[config.mk]
export PLATFORM = ihp-sg13g2
export DESIGN_NAME = pwm_duty_meter_flat
export DESIGN_NICKNAME = d
export VERILOG_FILES = /design/src/rtl/pwm_duty_meter_if.sv /design/src/rtl/pwm_duty_meter.sv /design/src/flat_wrapper.sv
export SDC_FILE = /design/constraint.sdc
export NUM_CORES = 1
export LEC_CHECK = 0
export ABC_CLOCK_PERIOD_IN_PS = 4200
export BUFFER_PORTS_ARGS = -buffer_cell sg13g2_buf_2
export CAP_MARGIN = 15
export CORE_UTILIZATION = 45
export DETAILED_ROUTE_END_ITERATION = 10
export HOLD_SLACK_MARGIN = 0.08
export SLEW_MARGIN = 20
export SYNTH_ARGS = -nofsm -noshare
export SYNTH_HDL_FRONTEND = slang
export SYNTH_SLANG_ARGS = --single-unit
[constraint.sdc]
create_clock -name clk -period 4.2 [get_ports clk]
set_input_delay 0.63 -clock clk [delete_from_list [all_inputs] [get_ports clk]]
set_output_delay 0.63 -clock clk [all_outputs]
set_load 0.005 [all_outputs]
[src/rtl/pwm_duty_meter_if.sv]
// PWM measurement bundle: line and enable toward the meter, recovered duty/period back.
// Source side drives master; the meter attaches to slave.
interface pwm_duty_meter_if #(
    parameter int CNT_W = 24
);
    logic             enable;
    logic             pwm_in;
    logic [7:0]       duty;
    logic             duty_valid;
    logic             stalled;
    logic [CNT_W-1:0] period;

    modport master (output enable, pwm_in, input duty, duty_valid, stalled, period);
    modport slave  (input enable, pwm_in, output duty, duty_valid, stalled, period);
endinterface

[src/rtl/pwm_duty_meter.sv]
// Recovers 8-bit duty = floor(high*256/period) from a PWM line and flags a stalled line.
// Result 10 clk after rise detect (3 clk after pin edge); no backpressure, duty_valid is a pulse.
module pwm_duty_meter #(
    parameter int CNT_W   = 24,
    parameter int TIMEOUT = 3_000_000
) (
    input  logic             clk,
    input  logic             reset_n,
    pwm_duty_meter_if.slave  bus
);
    typedef enum logic [1:0] {IDLE, MEASURE, DIVIDE, STALL} state_t;

    state_t           state_q, state_d;
    logic             sync1_q, sync2_q, prev_q;
    logic [CNT_W-1:0] per_cnt_q, per_cnt_d;
    logic [CNT_W-1:0] high_cnt_q, high_cnt_d;
    logic [CNT_W-1:0] p_q, p_d;
    logic [CNT_W:0]   rem_q, rem_d;
    logic [7:0]       quo_q, quo_d;
    logic [3:0]       div_cnt_q, div_cnt_d;
    logic [7:0]       duty_q, duty_d;
    logic             dv_q, dv_d;
    logic             stalled_q, stalled_d;
    logic [CNT_W-1:0] period_q, period_d;

    logic             rise;
    logic [CNT_W:0]   trial;
    logic [CNT_W:0]   diff;
    logic             ge;
    logic [8:0]       quo_next;

    assign rise = sync2_q & ~prev_q;

    // First step tests the integer bit (H <= P), later steps shift the remainder.
    assign trial    = (div_cnt_q == 4'd0) ? rem_q : {rem_q[CNT_W-1:0], 1'b0};
    assign ge       = (trial >= {1'b0, p_q});
    assign diff     = trial - {1'b0, p_q};
    assign quo_next = {quo_q, ge};

    always_comb begin
        state_d    = state_q;
        per_cnt_d  = per_cnt_q;
        high_cnt_d = high_cnt_q;
        p_d        = p_q;
        rem_d      = rem_q;
        quo_d      = quo_q;
        div_cnt_d  = div_cnt_q;
        duty_d     = duty_q;
        dv_d       = 1'b0;
        stalled_d  = stalled_q;
        period_d   = period_q;

        if (state_q == MEASURE || state_q == DIVIDE) begin
            if (rise) begin
                per_cnt_d  = {{(CNT_W-1){1'b0}}, 1'b1};
                high_cnt_d = {{(CNT_W-1){1'b0}}, 1'b1};
            end else begin
                if (per_cnt_q != '1)
                    per_cnt_d = per_cnt_q + 1'b1;
                if (sync2_q && high_cnt_q != '1)
                    high_cnt_d = high_cnt_q + 1'b1;
            end
        end

        case (state_q)
            IDLE: begin
                per_cnt_d  = '0;
                high_cnt_d = '0;
                if (rise) begin
                    per_cnt_d  = {{(CNT_W-1){1'b0}}, 1'b1};
                    high_cnt_d = {{(CNT_W-1){1'b0}}, 1'b1};
                    state_d    = MEASURE;
                end
            end
            MEASURE: begin
                if (rise) begin
                    p_d       = per_cnt_q;
                    rem_d     = {1'b0, high_cnt_q};
                    quo_d     = '0;
                    div_cnt_d = '0;
                    state_d   = DIVIDE;
                end else if (per_cnt_q >= CNT_W'(TIMEOUT)) begin
                    duty_d    = sync2_q ? 8'hFF : 8'h00;
                    period_d  = '0;
                    stalled_d = 1'b1;
                    dv_d      = 1'b1;
                    state_d   = STALL;
                end
            end
            DIVIDE: begin
                rem_d     = ge ? diff : trial;
                quo_d     = quo_next[7:0];
                div_cnt_d = div_cnt_q + 4'd1;
                if (div_cnt_q == 4'd8) begin
                    duty_d    = quo_next[8] ? 8'hFF : quo_next[7:0];
                    period_d  = p_q;
                    stalled_d = 1'b0;
                    dv_d      = 1'b1;
                    state_d   = MEASURE;
                end
            end
            STALL: begin
                if (rise) begin
                    per_cnt_d  = {{(CNT_W-1){1'b0}}, 1'b1};
                    high_cnt_d = {{(CNT_W-1){1'b0}}, 1'b1};
                    state_d    = MEASURE;
                end
            end
            default: state_d = IDLE;
        endcase

        // Disable aborts whatever is in flight but leaves the last reported result visible.
        if (!bus.enable) begin
            state_d   = IDLE;
            dv_d      = 1'b0;
            duty_d    = duty_q;
            period_d  = period_q;
            stalled_d = stalled_q;
        end
    end

    always_ff @(posedge clk or negedge reset_n) begin
        if (!reset_n) begin
            state_q    <= IDLE;
            sync1_q    <= 1'b0;
            sync2_q    <= 1'b0;
            prev_q     <= 1'b0;
            per_cnt_q  <= '0;
            high_cnt_q <= '0;
            p_q        <= '0;
            rem_q      <= '0;
            quo_q      <= '0;
            div_cnt_q  <= '0;
            duty_q     <= '0;
            dv_q       <= 1'b0;
            stalled_q  <= 1'b0;
            period_q   <= '0;
        end else begin
            state_q    <= state_d;
            sync1_q    <= bus.pwm_in;
            sync2_q    <= sync1_q;
            prev_q     <= sync2_q;
            per_cnt_q  <= per_cnt_d;
            high_cnt_q <= high_cnt_d;
            p_q        <= p_d;
            rem_q      <= rem_d;
            quo_q      <= quo_d;
            div_cnt_q  <= div_cnt_d;
            duty_q     <= duty_d;
            dv_q       <= dv_d;
            stalled_q  <= stalled_d;
            period_q   <= period_d;
        end
    end

    assign bus.duty       = duty_q;
    assign bus.duty_valid = dv_q;
    assign bus.stalled    = stalled_q;
    assign bus.period     = period_q;
endmodule
[src/flat_wrapper.sv]
// flat-port wrapper written by rule: the top's interface ports become plain ports
module pwm_duty_meter_flat 
#(
    parameter int CNT_W   = 24,
    parameter int TIMEOUT = 3_000_000
)
  (clk, reset_n, bus_enable, bus_pwm_in, bus_duty, bus_duty_valid, bus_stalled, bus_period);
  pwm_duty_meter_if #(.CNT_W(CNT_W)) bus_i ();
  input  logic clk;
  input  logic reset_n;
  input wire logic [$bits(bus_i.enable)-1:0] bus_enable;
  input wire logic [$bits(bus_i.pwm_in)-1:0] bus_pwm_in;
  output wire logic [$bits(bus_i.duty)-1:0] bus_duty;
  output wire logic [$bits(bus_i.duty_valid)-1:0] bus_duty_valid;
  output wire logic [$bits(bus_i.stalled)-1:0] bus_stalled;
  output wire logic [$bits(bus_i.period)-1:0] bus_period;
  assign bus_i.enable = bus_enable;
  assign bus_i.pwm_in = bus_pwm_in;
  assign bus_duty = bus_i.duty;
  assign bus_duty_valid = bus_i.duty_valid;
  assign bus_stalled = bus_i.stalled;
  assign bus_period = bus_i.period;
  pwm_duty_meter #(.CNT_W(CNT_W), .TIMEOUT(TIMEOUT)) u_core (.clk(clk), .reset_n(reset_n), .bus(bus_i));
endmodule
Word level (Yosys, flattened, before mapping)
Cells that the tools add are included.
- bits in registers: 148
- bits of input ports: 4
- output and inout port bits: 34
- logic and storage cells: 89
- $add $sub $neg: 4
- order comparisons: 2
- equal/unequal tests: 13
- muxes and demuxes: 44
- bitwise operators: 2
- reduce and logical (&&, ||, !) cells: 10
- operators by type and width (operator ; count):
    $mux W24 ; 11
    $pmux W24 S2 ; 3
    $mux W25 ; 3
    $pmux W25 S2 ; 1
    $add A24 B1 Y24 const B ; 2
    $mux W8 ; 6
    $ne A24 B24 Y1 const B ; 2
    $pmux W8 S2 ; 2
    $ge A25 B24 Y1 ; 1
    $sub A25 B24 Y25 ; 1
    $ge A24 B22 Y1 const B ; 1
    $mux W2 ; 5
    $mux W1 ; 8
    $pmux W4 S2 ; 1
    $ne A2 B2 Y1 const B ; 3
    $pmux W2 S3 ; 1
    $reduce_and A5 Y1 ; 1
    $add A4 B1 Y4 const B ; 1
    $eq A2 B2 Y1 const B ; 2
    $eq A4 B4 Y1 const B ; 1
    $logic_not A4 Y1 ; 1
    $mux W4 ; 1
    $ne A4 B3 Y1 const B ; 1
    $pmux W1 S2 ; 2
    other kinds (13) ; 14

Logic depth before layout (Yosys ltp)
- depth after elaboration: 7
- depth in mapped cells: 17

Worst setup path before layout
OpenSTA, ideal clock, no wires.
- kind: reg2reg
- start: register u_core.div_cnt_q[1]
- end: register u_core.rem_q[20]
- setup time: 139 ps
- arrival: 2147 ps
- data required time: 4061 ps
- setup slack: 1914 ps
- stages on the path, launching flop included: 17
- buffers on the path: 4
- clock period less this slack: 2286 ps
- cells stage by stage: dfrbpq_1 -> buf_4 -> nor4_2 -> mux2_1 -> buf_1 -> xnor2_1 -> nor3_1 -> and3_1 -> nand4_1 -> a21oi_1 -> nor3_2 -> a22oi_1 -> buf_8 -> buf_8 -> nand2_2 -> xor2_1 -> a221oi_1
- longest elaborated chain between the ends: 5
- ends and longest elaborated chain (what ; RTL line ; source):
    start, declared ; pwm_duty_meter.sv:20 ; logic [3:0] div_cnt_q, div_cnt_d;
    start signal, assigned ; pwm_duty_meter.sv:148 ; div_cnt_q <= div_cnt_d;
    $logic_not A4 Y1 * ; pwm_duty_meter.sv:35 ; assign trial = (div_cnt_q == 4'd0) ? rem_q : {rem_q[CNT_W-1:0], 1'b0};
    $mux W25 * ; pwm_duty_meter.sv:35 ;
    $sub A25 B24 Y25 or $ge A25 B24 Y1 (tied branches) ; pwm_duty_meter.sv:37, pwm_duty_meter.sv:36 ;
    $mux W25 * ; pwm_duty_meter.sv:91 ; rem_d = ge ? diff : trial;
    $pmux W25 S2 * ; pwm_duty_meter.sv:65 ; case (state_q)
    end signal, assigned ; pwm_duty_meter.sv:146 ; rem_q <= rem_d;
    end, declared ; pwm_duty_meter.sv:18 ; logic [CNT_W:0] rem_q, rem_d;
Every way passes the cells marked *; elsewhere a longest branch is shown, timed or not.
A chain may end at the register's enable or synchronous reset.

Worst setup path after layout
- start: register u_core.div_cnt_q[0]
- end: register u_core.rem_q[6]
Same word-level chain as after synthesis.

==> results_dict.tcl <==
set metrics [dict create \
    n_tap_cell 0 \
    row_count 50 \
    post-cts-setup-buffers 0 \
    synth_seq_cells 148 \
    syn_to_final_growth_pct 10.2 \
    io_buffers 37 \
    fin_util_pct 50.9 \
    dr.pass1.iters 5 \
    violations "max-fanout violations" \
    max_freq_ghz 0.304 \
    yosysSeqAreaShare_pct 43.0 \
    slew_viol_final 0 \
    antenna_found_initial 0 \
    dpl_cell_area_um2 17000 \
    hold_path.class "flip-flop to flip-flop" \
    fin_crit_sh_pct 78.4 \
    clkLatencyLatePin_ps 370 \
    place_congestion 0.460 \
    power_mw 5.71 \
    cts_max_level 5 \
    grt_max_degree 17 \
    dieHeight_um 229 \
    fp.dieW_um 229 \
    ios 38 \
    clock_path_buffers 3 \
    ys_warn_count 1 \
    start_kind "flip-flop" \
    synth_ff_type "dfrbpq_1" \
    fin_area_um2 18600 \
    final_layout_size_suffix_gt1_share_pct 8.07 \
    synth_area_per_cell_um2 14.5 \
    drtIter0Drc 419 \
    critPathMaxFanout 8 \
    viasPerCell 6.63 \
    p_per_area_nw_per_um2 308 \
    route.detailed.drc 0 \
    cts-root-buf "buf_8" \
    hold_viol 0 \
    grt_pass1_wl_um 54500 \
    maxCapViolCount 0 \
    core_um2 36500 \
    critPathArrivalTime_ps 3520 \
    critPathKind "flip-flop to flip-flop" \
    crit_path_end_kind "flip-flop" \
    leakagePower_nw 1210 \
    start_util_pct 46.2 \
    synth_cell_types 33 \
    status "complete, but fails checks" \
    fin_worst_skew_ps 7.07 \
    cts.sinks 148 \
    track_usage_pct 8.86 \
    setup_tns_ps 0 \
    worst_pin_slew_ps 409 \
    synth.cell_area_um2 16900 \
    drv_fanout 1 \
    rsz0062_at_grt "false" \
    ant_nets 0 \
    hpwl_um 26600 \
    dieArea_um2 52200 \
    fin_crit_ps 3290 \
    cts_tree "built" \
    clk_pin_slew_worst_paths_ps 30 \
    vdd_ir_drop_max_mv 3.92 \
    final_nets 1245 \
    grt_pass1_vias 8354 \
    post_cts_resized 0 \
    synthCells 1162 \
    wl_per_cell_um 27.5 \
    antenna_cells 0 \
    cts_buffers 49 \
    syn_nets 1166 \
    setup_viol_count_final 0 \
    worst_slew_margin_rel_pct 83.7 \
    wl_um 34400 \
    crit_required_ps 4420 \
    hold_buffers 0 \
    grt_overflow 0 \
    vias 8298 \
]
-- synth_stat cells (all sizes together) (6+ instances only) --
cell type,instances,area [um^2]
o21ai,154,1400
nand2,149,1100
dfrbpq,148,7250
buf,97,833
nor2,85,624
inv,84,457
a21oi,75,680
a22oi,47,510
mux2,36,653
xnor2,35,508
nand3,31,281
nor3,30,279
xor2,29,421
nand2b,24,218
and2,23,209
a221oi,21,305
nand4,19,207
nor2b,14,127
nor4,14,207
and4,12,174
or2,11,99.8
a21o,10,127
and3,6,76.2
-- critical path: stages (launching register included) --
cell	delay [ps]
dfrbpq_1	240
nor4_2	350
buf_1	250
buf_1	190
nor2_1	70
a221oi_1	120
and3_1	210
or4_1	160
nand4_1	240
a21oi_1	140
nor3_2	70
a22oi_1	330
buf_1	230
buf_1	220
nand2_2	90
xnor2_1	110
a221oi_1	130
-- sequential cells by signal, indices dropped and copies added, names as in the netlist --
name	flops
u_core.state_q	2
u_core.p_q	24
u_core.bus.period	24
u_core.sync2_q	1
u_core.per_cnt_q	24
u_core.quo_q	8
u_core.prev_q	1
u_core.high_cnt_q	24
u_core.bus.duty_valid	1
u_core.sync1_q	1
u_core.bus.stalled	1
u_core.bus.duty	8
u_core.rem_q	25
u_core.div_cnt_q	4
-- where the power goes --
| part | switching [mW] | internal [mW] | total, mW |
|---|---|---|---|
| clock | 0.497 | 1.14 | 1.64 |
| combinational | 1.02 | 0.713 | 1.73 |
| sequential | 0.148 | 2.20 | 2.34 |
| total | 1.66 | 4.05 | 5.71 |
-- per-layer routing --
layer	up-vias	part of all wire, %	GRT usage (%)	wire, um
Metal1	4263	-	-	-
Metal2	3823	50	20.9	17200
Metal3	210	47	15.0	16000
Metal4	2	3.3	0.142	1140
Metal5	-	0.11	0	39
-- layout make-up --
cell class              count  area (um^2)
flip-flops and latches    148         7250
inverters                  84          457
multi-input cells         833         8320
clock buffers              49         1500
clock inverters            12         65.3
fillers                  2116        17900
repair buffers            125          976
-- worst paths after layout --
check | startpoint | end | slack, ps | depth (start not counted)
worst max register to register | u_core.div_cnt_q[0]$_DFFE_PN0P_ | u_core.rem_q[6]$_DFFE_PN0P_ | 910 | 16
min in group asynchronous | reset_n | u_core.per_cnt_q[14]$_DFF_PN0_ | 520 | 1
worst min register to register | u_core.sync1_q$_DFF_PN0_ | u_core.sync2_q$_DFF_PN0_ | 190 | 0
max in group asynchronous | reset_n | u_core.bus.period[19]$_DFFE_PN0P_ | 2600 | 5
worst max-delay path | u_core.div_cnt_q[0]$_DFFE_PN0P_ | u_core.rem_q[6]$_DFFE_PN0P_ | 910 | 16
worst min-delay path | u_core.sync1_q$_DFF_PN0_ | u_core.sync2_q$_DFF_PN0_ | 190 | 0
-- cells by family (layout without fill, tap and decap cells) --
group           after synthesis  in the layout  share of synthesized area [%]
buf+inv                     181            270                           7.65
flops                       148            148                           43.0
simple gates                426            426                           22.0
xor+xnor                     64             64                           5.51
compound gates              307            307                           17.9
mux                          36             36                           3.88
-- metrics by stage --
step,std cells,setup WS [ps],hold WS (ps)
4_1_cts,1251,964,191
2_1_floorplan,1162,1910,184
3_3_place_gp,1190,1130,184
5_1_grt,1251,624,196
3_5_place_dp,1190,985,184
6_report,1251,908,191
-- placed cells by master, fill, tap and decap left out --
cell type and n:
o21ai_1 154, dfrbpq_1 148, nand2_1 143, inv_1 96
buf_1 87, nor2_1 83, a21oi_1 75, a22oi_1 47
buf_2 38, mux2_1 36, xnor2_1 35, buf_8 33
nand3_1 31, nor3_1 29, xor2_1 29, nand2b_1 24
and2_1 23, a221oi_1 21, nand4_1 19, buf_16 16
nor2b_1 14, and4_1 12, or2_1 11, a21o_1 10
nor4_1 9, and3_1 6, nand2_2 6, nor4_2 5
or4_1 3, nand3b_1 3, nor2_2 2, or3_1 2
nor3_2 1
Power figures use the tool's default switching activity.
